## src/rtl/obj_pkg.sv

```systemverilog
// Shared definitions for the object scan scheduler.
// Contents:
//   state_e  - FSM state encoding: IDLE, SETTLE, TRIGGER, WAIT_ECHO, UPDATE
//   SEL_*    - ranger mux encodings (left/right/front; 2'b11 is never driven)
//   next_sel - round-robin successor left -> right -> front -> left
package obj_pkg;

  typedef enum logic [2:0] {
    IDLE,
    SETTLE,
    TRIGGER,
    WAIT_ECHO,
    UPDATE
  } state_e;

  localparam logic [1:0] SEL_LEFT  = 2'b00;
  localparam logic [1:0] SEL_RIGHT = 2'b01;
  localparam logic [1:0] SEL_FRONT = 2'b10;

  function automatic logic [1:0] next_sel(input logic [1:0] cur);
    logic [1:0] nxt;
    case (cur)
      SEL_LEFT:  nxt = SEL_RIGHT;
      SEL_RIGHT: nxt = SEL_FRONT;
      default:   nxt = SEL_LEFT;
    endcase
    return nxt;
  endfunction

endpackage

```

## src/rtl/obj_cycle_timer.sv

```systemverilog
// Loadable down-counter shared by the timed scheduler states.
// Ports:
//   clk      - clock, rising edge
//   reset    - synchronous active-low reset (count -> 0)
//   load     - load load_val this edge (takes priority over counting)
//   load_val - cycle count for the state being entered
//   done     - high in the last cycle of the loaded interval (count == 1)
module obj_cycle_timer #(
  parameter int W = 10
) (
  input  logic         clk,
  input  logic         reset,
  input  logic         load,
  input  logic [W-1:0] load_val,
  output logic         done
);

  logic [W-1:0] cnt_q;
  logic [W-1:0] cnt_d;

  always_comb begin
    cnt_d = cnt_q;
    if (load) begin
      cnt_d = load_val;
    end else if (cnt_q != '0) begin
      cnt_d = cnt_q - 1'b1;
    end
  end

  always_ff @(posedge clk) begin
    if (!reset) begin
      cnt_q <= '0;
    end else begin
      cnt_q <= cnt_d;
    end
  end

  // A state entered with value N sees N, N-1, ..., 1; the final cycle is count 1.
  assign done = (cnt_q == W'(1));

endmodule

```

## src/rtl/obj_scan_scheduler.sv

```systemverilog
// Round-robin scheduler for one ultrasonic ranger shared across three
// directions. Per direction: settle the mux, pulse the trigger, wait for
// an echo (or time out), then latch the result for that direction.
// Ports:
//   clk, reset (sync, active-low), enable (scan permitted)
//   echo_valid, echo_near          - ranger result, sampled in WAIT_ECHO only
//   sel                            - ranger mux select (00 L, 01 R, 10 F)
//   trig                           - trigger pulse, high throughout TRIGGER
//   busy                           - high outside IDLE
//   left/right/front_object_detected - latched per-direction results
//   scan_done                      - one-cycle pulse on the front UPDATE
//   timeout_err                    - one-cycle pulse on a timed-out UPDATE
// All parameters must be >= 1.
module obj_scan_scheduler
  import obj_pkg::*;
#(
  parameter int SETTLE_CYCLES  = 4,
  parameter int TRIG_CYCLES    = 10,
  parameter int TIMEOUT_CYCLES = 1000
) (
  input  logic       clk,
  input  logic       reset,
  input  logic       enable,
  input  logic       echo_valid,
  input  logic       echo_near,
  output logic [1:0] sel,
  output logic       trig,
  output logic       busy,
  output logic       left_object_detected,
  output logic       right_object_detected,
  output logic       front_object_detected,
  output logic       scan_done,
  output logic       timeout_err
);

  localparam int MAX_ST = (SETTLE_CYCLES > TRIG_CYCLES) ? SETTLE_CYCLES : TRIG_CYCLES;
  localparam int MAX_C  = (MAX_ST > TIMEOUT_CYCLES) ? MAX_ST : TIMEOUT_CYCLES;
  localparam int CNT_W  = $clog2(MAX_C + 1);

  localparam logic [CNT_W-1:0] LD_SETTLE  = CNT_W'(SETTLE_CYCLES);
  localparam logic [CNT_W-1:0] LD_TRIG    = CNT_W'(TRIG_CYCLES);
  localparam logic [CNT_W-1:0] LD_TIMEOUT = CNT_W'(TIMEOUT_CYCLES);

  state_e           state_q, state_d;
  logic [1:0]       sel_q, sel_d;
  logic [2:0]       det_q, det_d;   // bit 0 left, bit 1 right, bit 2 front
  logic             near_q, near_d;
  logic             tmo_q, tmo_d;
  logic             tmr_load;
  logic [CNT_W-1:0] tmr_val;
  logic             tmr_done;

  obj_cycle_timer #(
    .W(CNT_W)
  ) u_timer (
    .clk      (clk),
    .reset    (reset),
    .load     (tmr_load),
    .load_val (tmr_val),
    .done     (tmr_done)
  );

  always_comb begin
    state_d  = state_q;
    sel_d    = sel_q;
    det_d    = det_q;
    near_d   = near_q;
    tmo_d    = tmo_q;
    tmr_load = 1'b0;
    tmr_val  = '0;
    case (state_q)
      IDLE: begin
        if (enable) begin
          state_d  = SETTLE;
          tmr_load = 1'b1;
          tmr_val  = LD_SETTLE;
        end
      end
      SETTLE: begin
        if (tmr_done) begin
          state_d  = TRIGGER;
          tmr_load = 1'b1;
          tmr_val  = LD_TRIG;
        end
      end
      TRIGGER: begin
        if (tmr_done) begin
          state_d  = WAIT_ECHO;
          tmr_load = 1'b1;
          tmr_val  = LD_TIMEOUT;
        end
      end
      WAIT_ECHO: begin
        // Echo is tested first so an echo in the final wait cycle still counts.
        if (echo_valid) begin
          state_d = UPDATE;
          near_d  = echo_near;
          tmo_d   = 1'b0;
        end else if (tmr_done) begin
          state_d = UPDATE;
          near_d  = 1'b0;
          tmo_d   = 1'b1;
        end
      end
      UPDATE: begin
        case (sel_q)
          SEL_LEFT:  det_d[0] = tmo_q ? 1'b0 : near_q;
          SEL_RIGHT: det_d[1] = tmo_q ? 1'b0 : near_q;
          default:   det_d[2] = tmo_q ? 1'b0 : near_q;
        endcase
        sel_d = next_sel(sel_q);
        if (enable) begin
          state_d  = SETTLE;
          tmr_load = 1'b1;
          tmr_val  = LD_SETTLE;
        end else begin
          state_d = IDLE;
        end
      end
      default: state_d = IDLE;
    endcase
  end

  always_ff @(posedge clk) begin
    if (!reset) begin
      state_q <= IDLE;
      sel_q   <= SEL_LEFT;
      det_q   <= '0;
      tmo_q   <= 1'b0;
    end else begin
      state_q <= state_d;
      sel_q   <= sel_d;
      det_q   <= det_d;
      tmo_q   <= tmo_d;
    end
  end

  // Captured echo result; only consumed in UPDATE, which reset cannot reach
  // without passing WAIT_ECHO first.
  always_ff @(posedge clk) begin
    near_q <= near_d;
  end

  assign sel                   = sel_q;
  assign trig                  = (state_q == TRIGGER);
  assign busy                  = (state_q != IDLE);
  assign scan_done             = (state_q == UPDATE) && (sel_q == SEL_FRONT);
  assign timeout_err           = (state_q == UPDATE) && tmo_q;
  assign left_object_detected  = det_q[0];
  assign right_object_detected = det_q[1];
  assign front_object_detected = det_q[2];

endmodule

```

## config.mk

```make
export PLATFORM = ihp-sg13g2
export DESIGN_NAME = obj_scan_scheduler
export DESIGN_NICKNAME = d
export VERILOG_FILES = /design/src/rtl/obj_pkg.sv /design/src/rtl/obj_cycle_timer.sv /design/src/rtl/obj_scan_scheduler.sv
export SDC_FILE = /design/constraint.sdc
export NUM_CORES = 1
export LEC_CHECK = 0
export ABC_AREA = 1
export BUFFER_PORTS_ARGS = -buffer_cell sg13g2_buf_2
export CORE_MARGIN = 20
export CORE_UTILIZATION = 52
export CTS_CLUSTER_SIZE = 7
export DETAILED_ROUTE_END_ITERATION = 8
export PLACE_DENSITY = 0.77
export SLEW_MARGIN = 10
export SYNTH_ARGS = -nofsm -noshare
export SYNTH_HDL_FRONTEND = slang
export SYNTH_SLANG_ARGS = --single-unit
```

## constraint.sdc

```tcl
create_clock -name clk -period 0.9 [get_ports clk]
set_input_delay 0 -clock clk [delete_from_list [all_inputs] [get_ports clk]]
set_output_delay 0 -clock clk [all_outputs]
set_load 0.1 [all_outputs]
```

== After elaboration in Yosys (flattened, before gate mapping) ==
Index checks and enable logic that the tools add are counted.

* Register bits after elaboration: 20
* Input bits: 5
* Output and inout bits: 9
* Word-level logic and storage cells: 59

* Add/sub/neg operators: 1
* Equality and inequality tests: 11
* Muxes and demuxes: 22
* Bitwise logic cells: 1
* Reductions and logical operators: 16

{| class="wikitable"
|+ Operator list
! cell !! number
|-
| $mux W10 || 3
|-
| $pmux W10 S3 || 1
|-
| $mux W3 || 6
|-
| $pmux W3 S5 || 1
|-
| $eq A10 B1 Y1 const B || 1
|-
| $reduce_bool A10 Y1 || 1
|-
| $sub A10 B1 Y10 const B || 1
|-
| $mux W1 || 8
|-
| $reduce_and A2 Y1 || 4
|-
| $eq A3 B2 Y1 const B || 2
|-
| $reduce_or A2 Y1 || 3
|-
| $mux W4 || 1
|-
| $ne A2 B2 Y1 const B || 2
|-
| $pmux W2 S2 || 1
|-
| $reduce_and A4 Y1 || 1
|-
| $reduce_bool A2 Y1 || 2
|-
| $eq A3 B1 Y1 const B || 1
|-
| $eq A3 B3 Y1 const B || 1
|-
| $logic_not A3 Y1 || 1
|-
| $ne A3 B3 Y1 const B || 1
|-
| $reduce_bool A3 Y1 || 1
|-
| $eq A2 B1 Y1 const B || 1
|-
| $eq A2 B2 Y1 const B || 1
|-
| $logic_and A1 B1 Y1 || 2
|-
| 4 further kinds || 4
|}

== Depth between registers and ports, before layout ==
Gate-level depths: netlist (run 1).

* Word-level depth: 4
* Mapped depth: 9
* Gate-level depth less buffers: 9

== Modules after synthesis ==
A second synthesis (run 1) with hierarchy kept.

* Cells, all modules: 160
* Area, all modules: 2137.4 um2

{| class="wikitable"
|+ Modules (own cells, without submodules)
! module !! times used !! cells an instance !! area an instance (um2) !! seq. area each (um2)
|-
| obj_cycle_timer || 1 || 82 || 1083.2 || 489.9
|-
| obj_scan_scheduler || 1 || 78 || 1054.2 || 489.9
|}

== Least setup slack after synthesis (run 1) ==
OpenSTA, ideal clock, no wires.

* Path kind: reg-to-output
* Start point: register sel_q[1], in the netlist sel[1]
* End point: output port scan_done
* Data arrival time: 1.325 ns
* Data required time: 0.900 ns
* Setup slack: -0.425 ns
* Stages on the path, launching flop included: 5
* Buffers on the path: 0
* Cell sequence: dfrbpq_1 -> inv_1 -> nor2_1 -> inv_1 -> nor2_1

* Longest elaborated chain between the ends: 2

{| class="wikitable"
|+ RTL lines
! element !! RTL line !! text
|-
| start: declaration || obj_scan_scheduler.sv:45 || <nowiki>logic [1:0] sel_q, sel_d;</nowiki>
|-
| start signal: assignment || obj_scan_scheduler.sv:132 || <nowiki>sel_q <= sel_d;</nowiki>
|-
| $eq A2 B2 Y1 || obj_scan_scheduler.sv:147 || <nowiki>assign scan_done = (state_q == UPDATE) && (sel_q == SEL_FRONT);</nowiki>
|-
| $logic_and A1 B1 Y1 || obj_scan_scheduler.sv:147 ||
|-
| end: declaration || obj_scan_scheduler.sv:32 || <nowiki>output logic scan_done,</nowiki>
|}

Every way passes these cells.

== Worst setup path after layout (run 1) ==
* Start point: register u_timer.cnt_q[1]
* End point: register u_timer.cnt_q[7]

* Longest elaborated chain between the ends: 4
* Elaborated cells on any way between the ends: 10
* Those cells by class: 1 x add/sub; 1 x eq/ne; 6 x mux; 2 x reduce/logical

{| class="wikitable"
|+ RTL lines
! element !! RTL line !! text
|-
| start: declaration || obj_cycle_timer.sv:18 || <nowiki>logic [W-1:0] cnt_q;</nowiki>
|-
| start signal: assignment || obj_cycle_timer.sv:34 || <nowiki>cnt_q <= cnt_d;</nowiki>
|-
| branches (longest 4 deep; another with $sub A10 B1 Y10) || - ||
|}

Parallel ways; which one is timed is not known. The select of a mux whose other input is x is not followed.
A chain may end at the register's enable or synchronous reset.

==> results.txt, run 1 <==
Die span in y = 103.4 um
R2r startpoint = u_timer.cnt_q[1]$_SDFFE_PN0P_
Count of different cell masters after synthesis = 21
CTS Root Cell = buf_2
Num CTS Buffers = 5
Fin. Hold Viols = 0
Post-synthesis sequential area ratio = 46.92%
CP max stage cell = dfrbpq_2
Ys flop type = dfrbpq_1
DRT iter0 DRCs = 88
Max-fanout violation count = 0
Synth cell count leaders = nor2_1, nand2_1, inv_1
Worst vdd ir = 6997 uV
Wire length on Metal4 = 349 um
Setup TNS Final = -1.216 ns
Number of global-route vias before repair = 1208
Synth warnings = 1
Relative slew margins = 91.17%
Synth-to-Final Area Change = 42.83%
Max FO, Critical Path = 6
Area share of the largest cell type after synthesis = 46.92%
Die X = 103.4 um
Crit path launch = u_timer.cnt_q[1]$_SDFFE_PN0P_
Tapcells inserted = 0
DRC viols = 0
Critical Path RT = 0.97 ns
Fmax achieved = 978.4 MHz
Worst setup EP type = flop
CTS tree = done
Reg2reg end = u_timer.cnt_q[7]$_SDFFE_PN0P_
Synth Register Bits = 20
RSZ-0062 raised after global routing = true
Worst-path clk slew = 0.07 ns
Reg2Reg Setup Slack = -0.12 ns
Metal2 WL = 2.491 mm
Synth area leaders = dfrbpq_1, nor2_1, nand2_1
Cell count of the worst reg-to-reg path = 7
Die ar. = 10690 um^2
End of the critical path = u_timer.cnt_q[7]$_SDFFE_PN0P_
Total power = 0.003167 W
Core ar. = 3803 um^2
Initial antenna violation count = 0
Post-Route WL = 4.452 mm
Top-count cell post-synth = nor2_1
GRT Total Usage = 5.844%
Metal3 Routed Length = 1.612 mm
Worst setup path category = reg -> reg
Post-DP HPWL = 3.244 mm
Final Setup Violations = 19
H-Tree Depth = 2
Run status = finished, violations left
Share of cells above drive strength 1 = 28.69%
Syn Area/Cell = 13.30 um^2
FP Rows = 16
Core Util, Final = 78.44%
Leak = 70.88 nW
Worst slew pin tran = 0.2213 ns
Failing checks = setup timing
Post-layout net count = 249
Final period util = 113.6%
RD Place Congestion = 0.5085
Port Buffers = 13
Total number of vias = 1243
Global-route wire length before repair = 6.811 mm
Largest net degree at the start of global routing = 9
Crit-path cells = nor2_2 -> nand3_1 -> nor2_2 -> nand2_2 -> nand3_1 -> nand2_2 -> nor2_1
Filler instances = 173
Gr ovfl total = 0
CP Launch Type = flop
Max-Cap Viols = 0
Antenna fix cells = 0
Fin. max-slew vios = 0
Min Tclk post-route = 1.022 ns
Worst-Skew Late Latency = 0.20 ns
Vias per Instance = 5.094
Routed length per instance = 18.25 um
Clock Path Buffers = 2
Dominant cell type by area after synthesis = dfrbpq_1
Setup WS post-layout = -0.1220 ns
Non-filler cells in the finished layout = 244
Post-Syn Instances = 157
Mapped Area = 2088 um^2
Crit-path max cell delay = 0.20 ns
Num ports = 14
Initial core utilization = 54.91%
Cell area power density = 1062 nW/um^2
Critical Path AT = 1.09 ns
Antenna-violating nets left = 0
DR pass1 iterations = 4
Hold Crit Class = in -> reg
Max Clock Skew = 0.009135 ns
Cell count after placement = 224
CTS sink cnt = 20
==> routing by layer <==
layer | track usage (%) | vias up | part of all wire [%]
Metal2 | 16.86 | 524 | 56
Metal1 | - | 660 | -
Metal5 | 0 | - | 0
Metal3 | 7.126 | 59 | 36
Metal4 | 0.8704 | 0 | 7.8
==> state kept, by name, summed over array words and instances (netlist names) <==
| register | cells |
|---|---|
| u_timer.cnt_q | 10 |
| det_q | 3 |
| state_q | 3 |
| sel | 2 |
| near_q | 1 |
| tmo_q | 1 |
==> through the flow <==
stage	hold WS (ns)	setup WS, ns	instance area, um^2
floorplan	0.08554	-0.07218	2268
global placement	0.1767	-0.04653	2678
finish	0.03069	-0.1220	2983
global route	0.03007	-0.1941	2983
detailed placement	0.2099	-0.1275	2678
CTS	0.006362	-0.1141	2807
==> worst max-delay path, delay by kind of cell, from the launching register on <==
| family | cells | cell delay [ns] |
|---|---|---|
| flip-flops | 1 | 0.20 |
| AND/OR/NAND/NOR | 7 | 0.71 |
==> layout by cell type (no fill, tap or decap), types with 2 or more instances in the layout <==
master         Yosys  layout
nor3_1             6       3
o21ai_1            5       5
nand2_2            4       9
nand4_1            2       2
buf_8              0       2
nor2_1            33      23
nor3_2             1       4
nor2b_2            2       2
nand2_1           30      25
inv_2              0       3
nor2b_1            5       5
dfrbpq_2           0       8
buf_1              0      38
dlygate4sd3_1      0       2
buf_4              0       2
dfrbpq_1          20      12
nor2_2             3      13
tiehi              1      20
buf_2              0      23
inv_1             21      17
a21oi_1            8       7
xnor2_1            3       3
nand3_1            7       7
==> how the worst min path moves through the flow <==
| stage | start | end | slack (ns) | cells after the start |
|---|---|---|---|---|
| 6_report | echo_valid | near_q$_SDFFCE_PN0P_ | 0.03 | 3 |
| 5_1_grt | echo_valid | near_q$_SDFFCE_PN0P_ | 0.03 | 3 |
| 4_1_cts | reset | state_q[0]$_SDFFE_PN0P_ | 0.006 | 3 |
| 3_5_place_dp | echo_near | near_q$_SDFFCE_PN0P_ | 0.21 | 3 |
| 3_3_place_gp | echo_near | near_q$_SDFFCE_PN0P_ | 0.18 | 3 |
| 2_1_floorplan | reset | sel[1]$_SDFFE_PN0P_ | 0.09 | 2 |
==> power breakdown <==
part	internal, W	switching [W]	total (W)
registers	0.00141	0.0000706	0.00149
logic	0.000572	0.000777	0.00135
clock network	0.000136	0.000197	0.000333
==> layout make-up <==
type,count,area (um^2),area share (%)
multi-input combinational,115,1080,36.19
sequential,20,994.3,33.33
timing repair buffer,61,578.8,19.40
tie,20,145.2,4.866
inverter,21,125.2,4.197
clock buffer,7,59.88,2.007
==> cell families after synthesis <==
logic type	count (synthesis)	share of synthesized area, %
simple gates	97	38.32
buf+inv	21	5.474
other cells	1	0.3475
compound gates	14	6.167
xor+xnor	4	2.780
flops	20	46.92
==> repair_timing <==
action / in CTS / in global routing
hold buffers: 1 / 1
pin swaps: 6 / 12
gates resized for setup: 6 / 23
endpoints found under the setup margin: 18 / 23
hold endpoints to repair: 1 / 1
setup buffers: 3 / 9
Power figures use the tool's default switching activity.
==> run 2: changes to the inputs <==
--- a/config.mk
+++ b/config.mk
@@ -5,7 +5,7 @@
 export SDC_FILE = /design/constraint.sdc
 export NUM_CORES = 1
 export LEC_CHECK = 0
-export ABC_AREA = 1
+export ABC_AREA = 0
 export BUFFER_PORTS_ARGS = -buffer_cell sg13g2_buf_2
 export CORE_MARGIN = 20
 export CORE_UTILIZATION = 52
==> run 2 against run 1 <==
  * The flow still finishes with violations (setup timing)
  * Clock power rose by 8.1%
  * Critical path type unchanged
  * Maximum frequency down 14%
  * Critical endpoint is now u_timer.cnt_q[6]$_SDFFE_PN0P_
  * Cell count decreased by 11%
  * Critical path depth fell by 1
  * Cell area grew 3.6%
  * Utilization rose by 8.9 points
==> results.txt, run 2 <==
Run status = finished, violations left
Failing checks = setup timing
Count of different cell masters after synthesis = 29 (+38%)
Max reg flops = 10 (unchanged)
Syn Area/Cell = 16.10 um^2 (+21%)
Post-Syn Instances = 127 (-19%)
Area share of the largest cell type after synthesis = 47.92% (+1.0 points)
H-Tree Depth = 2 (unchanged)
Dominant cell type by area after synthesis = dfrbpq_1
Worst hold stages = 4 (+1)
Antenna-violating nets left = 0 (unchanged)
Worst-Skew Late Latency = 0.20 ns (about the same)
Num ports = 14 (unchanged)
CTS tree = done
RD Place Congestion = 0.4796 (-5.7%)
Final hold slack = 0.1110 ns (+0.08028 ns)
Synth area leaders = dfrbpq_1, nand2_1, nor2_1
Clock Path Buffers = 2 (unchanged)
GRT Total Usage = 6.026% (+0.18 points)
Min-Delay Startpoint = enable
Biggest register = u_timer.cnt_q
Fin. max-slew vios = 0 (unchanged)
Final Setup Violations = 23 (+4)
Relative slew margins = 91.36% (+0.18 points)
Critical Path RT = 0.97 ns (about the same)
Commonest non-fill, non-tap cell in the layout = buf_1
CP Launch Type = flop
Max-Cap Viols = 0 (unchanged)
FP Rows = 15 (-1)
Largest net degree at the start of global routing = 9 (unchanged)
CTS Root Cell = buf_2
Total number of vias = 1259 (+1.3%)
Die ar. = 10550 um^2 (-1.3%)
Routed length per instance = 23.88 um (+31%)
Die X = 102.7 um (-0.64%)
Worst setup EP type = flop
Post-layout net count = 222 (-11%)
Num CTS Buffers = 5 (unchanged)
Reg2reg end = u_timer.cnt_q[6]$_SDFFE_PN0P_
Cell count of the worst reg-to-reg path = 6 (-1)
Initial core utilization = 57.79% (+2.9 points)
Synth warnings = 1 (unchanged)
Post-DP HPWL = 3.232 mm (-0.36%)
Most frequent cells in the layout = buf_1, buf_2, tiehi, dfrbpq_2, buf_8
Worst slew pin tran = 0.2167 ns (-0.004632 ns)
Global-route wire length before repair = 7.012 mm (+3.0%)
Min Tclk post-route = 1.182 ns (+0.1599 ns)
Max Clock Skew = 0.006300 ns (-0.002834 ns)
Share of cells above drive strength 1 = 35.32% (+6.6 points)
Port Buffers = 13 (unchanged)
Max FO, Critical Path = 4 (-2)
Worst-path clk slew = 0.07 ns (about the same)
Post-Route WL = 5.205 mm (+17%)
Reg2Reg Setup Slack = -0.28 ns (-0.16 ns)
Top-count cell post-synth = dfrbpq_1
Vias per Instance = 5.775 (+13%)
Cell area power density = 1249 nW/um^2 (+18%)
DRC viols = 0 (unchanged)
Fmax achieved = 846.1 MHz (-14%)
Worst vdd ir = 12530 uV (+79%)
Worst Hold End = u_timer.cnt_q[3]$_SDFFE_PN0P_
DRT iter0 DRCs = 133 (+51%)
Core Util, Final = 87.38% (+8.9 points)
Fin. Hold Viols = 0 (unchanged)
Post-synthesis sequential area ratio = 47.92% (+1.0 points)
R2r startpoint = u_timer.cnt_q[8]$_SDFFE_PN0P_
Hold Crit Class = in -> reg
Synth-to-Final Area Change = 51.20%
Synth cell count leaders = dfrbpq_1, nand2_1, nor2_1
Core ar. = 3538 um^2 (-7.0%)
Die span in y = 102.7 um (-0.64%)
CTS sink cnt = 20 (unchanged)
Synth Register Bits = 20 (unchanged)
Pre-CTS setup slack = -0.2847 ns (-0.1572 ns)
Largest regs = u_timer.cnt_q x10, det_q x3, state_q x3
Max-fanout violation count = 0 (unchanged)
Antenna fix cells = 0 (unchanged)
Tapcells inserted = 0 (unchanged)
Worst setup path category = reg -> reg
Ys flop type = dfrbpq_1
Number of global-route vias before repair = 1118 (-7.5%)
Final period util = 131.3% (+18 points)
Setup WS post-layout = -0.2819 ns (-0.1599 ns)
Initial antenna violation count = 0 (unchanged)
RSZ-0062 raised after global routing = true
Critical Path AT = 1.26 ns (+0.17 ns)
Gr ovfl total = 0 (unchanged)
Leak = 59.75 nW (-16%)
Mapped Area = 2045 um^2 (-2.1%)
DR pass1 iterations = 4 (unchanged)
[run 2: what timing repair did]
item	CTS	global route
resized for setup	25	34
setup endpoints to repair	24	24
pin swaps	17	13
hold endpoints to repair	1	3
hold buffers	1	2
setup buffers	20	6
[run 2: routing by layer]
metal / track usage, % / vias up / part of all wire, % / routed length, um
Metal1: - / 612 / - / -
Metal2: 17.19 / 552 / 54 / 2800
Metal3: 8.001 / 95 / 36 / 1860
Metal4: 0.1829 / 0 / 10 / 544
Metal5: 0 / - / 0 / 0
[run 2: layout make-up]
class	instances	area, um^2
clock buffers	8	67.13
fillers	104	446.3
inverters	6	39.92
multi-input cells	96	1032
flip-flops and latches	20	1002
tie cells	20	145.2
repair buffers	68	805.6
[run 2: critical path, cell delays in order (launching register included)]
cell and delay [ns]:
dfrbpq_2 0.20, nor4_2 0.18, and4_1 0.20, a22oi_1 0.13, buf_4 0.12, a21o_2 0.17
a21oi_2 0.08
[run 2: how the worst max path moves through the flow]
stage,from,endpoint
3_3_place_gp,u_timer.cnt_q[5]$_SDFFE_PN0P_,u_timer.cnt_q[7]$_SDFFE_PN0P_
3_5_place_dp,u_timer.cnt_q[5]$_SDFFE_PN0P_,u_timer.cnt_q[7]$_SDFFE_PN0P_
5_1_grt,u_timer.cnt_q[9]$_SDFFE_PN0P_,u_timer.cnt_q[8]$_SDFFE_PN0P_
4_1_cts,u_timer.cnt_q[9]$_SDFFE_PN0P_,u_timer.cnt_q[7]$_SDFFE_PN0P_
6_report,u_timer.cnt_q[8]$_SDFFE_PN0P_,u_timer.cnt_q[6]$_SDFFE_PN0P_
2_1_floorplan,state_q[2]$_SDFFE_PN0P_,u_timer.cnt_q[8]$_SDFFE_PN0P_
[run 2: cells by family (layout without fill, tap and decap cells)]
kind of cell,count (synthesis),after routing,share of synthesized area [%]
simple gates,66,66,30.17
buf+inv,10,82,5.768
mux,1,1,0.8874
xor+xnor,5,5,3.549
other cells,1,20,0.3549
compound gates,24,24,11.35
flops,20,20,47.92
[run 2: report_power, final]
part           internal (W)  switching [W]  total (W)
combinational      0.000966       0.000948    0.00191
sequential          0.00148       0.000106    0.00159
clock              0.000148       0.000212   0.000360
[run 2: through the flow]
step                      TNS (ns)  instances  instance area (um^2)  power (W)
after floorplan             -1.568        146                  2210   0.002485
after global placement      -1.801        199                  2625   0.002962
after detailed placement    -2.704        199                  2625   0.003006
after CTS                   -2.544        214                  2896   0.003534
after global routing        -5.068        218                  3092   0.004043
final                       -3.519        218                  3092   0.003860
==> run 3: changes to the inputs <==
--- a/config.mk
+++ b/config.mk
@@ -8,10 +8,11 @@
 export ABC_AREA = 0
 export BUFFER_PORTS_ARGS = -buffer_cell sg13g2_buf_2
 export CORE_MARGIN = 20
-export CORE_UTILIZATION = 52
+export CORE_UTILIZATION = 53
+export CTS_BUF_LIST = sg13g2_buf_4
 export CTS_CLUSTER_SIZE = 7
 export DETAILED_ROUTE_END_ITERATION = 8
-export PLACE_DENSITY = 0.77
+export PLACE_DENSITY = 0.78
 export SLEW_MARGIN = 10
 export SYNTH_ARGS = -nofsm -noshare
 export SYNTH_HDL_FRONTEND = slang
==> run 3 against run 2 <==
  * The run still ends with setup timing unresolved
  * Clock skew is 0.0024 ns lower
  * Via count is essentially flat
  * Combinational power down 6%
  * Critical path type unchanged
  * Highest routed layer is now Metal5
  * Setup slack worse by 0.022 ns
  * Routed wire length down 1.4%
  * Non-clock buffer count did not move
  * Sequential share of layout area grew 1.5 points
  * Critical endpoint is now state_q[1]$_SDFFE_PN0P_
  * Largest cell class unchanged
  * Largest power group unchanged
==> results.txt, run 3 (synthesis gave the netlist of run 2 again) <==
Worst setup EP type = flop
Hold Crit Class = in -> reg
Global-route wire length before repair = 7.480 mm (+6.7%)
DRC viols = 0 (unchanged)
Die span in y = 102.1 um (-0.58%)
Clock power frac = 11.5% (+2.2 points)
Worst vdd ir = 13960 uV (+11%)
Biggest register = u_timer.cnt_q
CP Launch Type = flop
Antenna-violating nets left = 0 (unchanged)
Total power = 0.003820 W (-1.0%)
Seq pwr share = 41.4% (+0.3 points)
Metal3 Routed Length = 1.809 mm (-2.7%)
Relative slew margins = 91.43% (about the same)
Post-Layout Inst Area = 2941 um^2 (-4.9%)
Metal2 WL = 2.666 mm (-4.8%)
Worst-Skew Late Latency = 0.19 ns (about the same)
Synth-to-Final Area Change = 43.83%
Post-layout net count = 222 (unchanged)
GRT Total Usage = 6.520% (+0.49 points)
Post-Route WL = 5.132 mm (-1.4%)
Cell count after placement = 195 (-2.0%)
Setup WS post-layout = -0.3043 ns (-0.02242 ns)
Vias per Instance = 5.780 (about the same)
Critical Path AT = 1.28 ns (+0.02 ns)
Gr ovfl total = 0 (unchanged)
Max reg flops = 10 (unchanged)
Placed cell area = 2593 um^2 (-1.2%)
Routed length per instance = 23.54 um (-1.4%)
Antenna fix cells = 0 (unchanged)
Switch share = 33.08% (+0.27 points)
Most frequent cells in the layout = buf_1, buf_2, tiehi
Initial antenna violation count = 0 (unchanged)
Non-filler cells in the finished layout = 218 (unchanged)
Switching pwr = 0.001264 W (-0.22%)
Wire length on Metal4 = 626 um (+15%)
Num CTS Buffers = 5 (unchanged)
DR pass1 iterations = 4 (unchanged)
CTS Root Cell = buf_4
Cell area power density = 1299 nW/um^2 (+4.0%)
Leak = 60.52 nW (+1.3%)
Max FO, Critical Path = 8 (+4)
Share of cells above drive strength 1 = 32.11% (-3.2 points)
FP Rows = 15 (unchanged)
Clock Path Buffers = 2 (unchanged)
Max-Cap Viols = 0 (unchanged)
Critical Path RT = 0.97 ns (about the same)
Crit-path max cell delay = 0.21 ns (about the same)
Tapcells inserted = 0 (unchanged)
Setup TNS Final = -4.138 ns (-0.6181 ns)
CP max stage cell = nor4_2
RSZ-0062 raised after global routing = true
Total number of vias = 1260 (+0.079%)
Final period util = 133.8% (+2.5 points)
Worst setup path category = reg -> reg
Run status = finished, violations left
Initial core utilization = 58.24% (+0.45 points)
RD Place Congestion = 0.4815 (+0.40%)
Largest regs = u_timer.cnt_q x10, det_q x3, state_q x3
Largest net degree at the start of global routing = 9 (unchanged)
DRT iter0 DRCs = 122 (-8.3%)
CTS tree = done
Final hold slack = 0.02716 ns (-0.08382 ns)
Crit-path cells = nor4_2 -> and4_1 -> buf_2 -> buf_8 -> buf_1 -> o21ai_1 -> a22oi_1 -> nor3_1
Number of global-route vias before repair = 1193 (+6.7%)
Fin. max-slew vios = 0 (unchanged)
Num ports = 14 (unchanged)
Fin. Hold Viols = 0 (unchanged)
Fmax achieved = 830.3 MHz (-1.9%)
Port Buffers = 13 (unchanged)
Commonest non-fill, non-tap cell in the layout = buf_1
Core ar. = 3511 um^2 (-0.77%)
Post-DP HPWL = 3.217 mm (-0.46%)
Min Tclk post-route = 1.204 ns (+0.02242 ns)
Combinational share of power = 47.1% (-2.5 points)
Max-fanout violation count = 0 (unchanged)
Max Clock Skew = 0.003923 ns (-0.002377 ns)
Total internal power = 0.002557 W (-1.4%)
Final Setup Violations = 22 (-4.3%)
Die X = 102.1 um (-0.58%)
Die ar. = 10430 um^2 (-1.2%)
CTS sink cnt = 20 (unchanged)
H-Tree Depth = 2 (unchanged)
Worst-path clk slew = 0.05 ns (-0.02 ns)
Worst slew pin tran = 0.2149 ns (-0.001786 ns)
Failing checks = setup timing
[run 3: timing repair]
action	CTS	global route
pin swaps	17	18
hold endpoints to repair	1	0
endpoints found under the setup margin	23	23
setup buffers	13	5
hold buffers	1	0
resized for setup	27	12
[run 3: power groups by stage]
stage                     sequential, W  clock (W)  combinational (W)
after floorplan                 0.00160          0           0.000884
after global placement          0.00158          0            0.00137
after detailed placement        0.00159          0            0.00143
after CTS                       0.00158   0.000441            0.00161
after global routing            0.00160   0.000479            0.00196
final                           0.00158   0.000438            0.00180
[run 3: worst paths after layout]
path	depth (start not counted)	slack (ns)	from	end
worst max-delay path	8	-0.30	u_timer.cnt_q[8]$_SDFFE_PN0P_	state_q[1]$_SDFFE_PN0P_
worst min-delay path	3	0.03	reset	u_timer.cnt_q[4]$_SDFFE_PN0P_
worst max register to register	8	-0.30	u_timer.cnt_q[8]$_SDFFE_PN0P_	state_q[1]$_SDFFE_PN0P_
worst min register to register	2	0.30	near_q$_SDFFCE_PN0P_	near_q$_SDFFCE_PN0P_
[run 3: cell type report]
type	count	area [um^2]
Clock buffer	5	72.58
Clock inverter	3	16.33
Fill cell	123	569.7
Inverter	6	32.66
Multi-Input combinational cell	96	1025
Sequential cell	20	997.9
Tie cell	20	145.2
Timing Repair Buffer	68	651.4
[run 3: critical path, delay by kind of cell, from the launching register on]
kind	cells	cell delay, ns
AND/OR/NAND/NOR	3	0.49
buffers and inverters	3	0.24
flip-flops	1	0.20
AO/OA/AOI/OAI	2	0.16
[run 3: stage by stage]
stage | utilization, % | worst slack, ns
floorplan | - | -0.4293
global placement | 73.85 | -0.1736
detailed placement | 73.85 | -0.2431
CTS | 82.22 | -0.2611
global route | 83.77 | -0.3652
finish | 83.77 | -0.3043
[run 3: layer usage]
layer | up-vias | GRT usage [%] | part of all wire, %
Metal2 | 562 | 18.35 | 52
Metal3 | 83 | 8.995 | 35
Metal4 | 2 | 0 | 12
Metal5 | - | 0 | 0.58
Metal1 | 613 | - | -
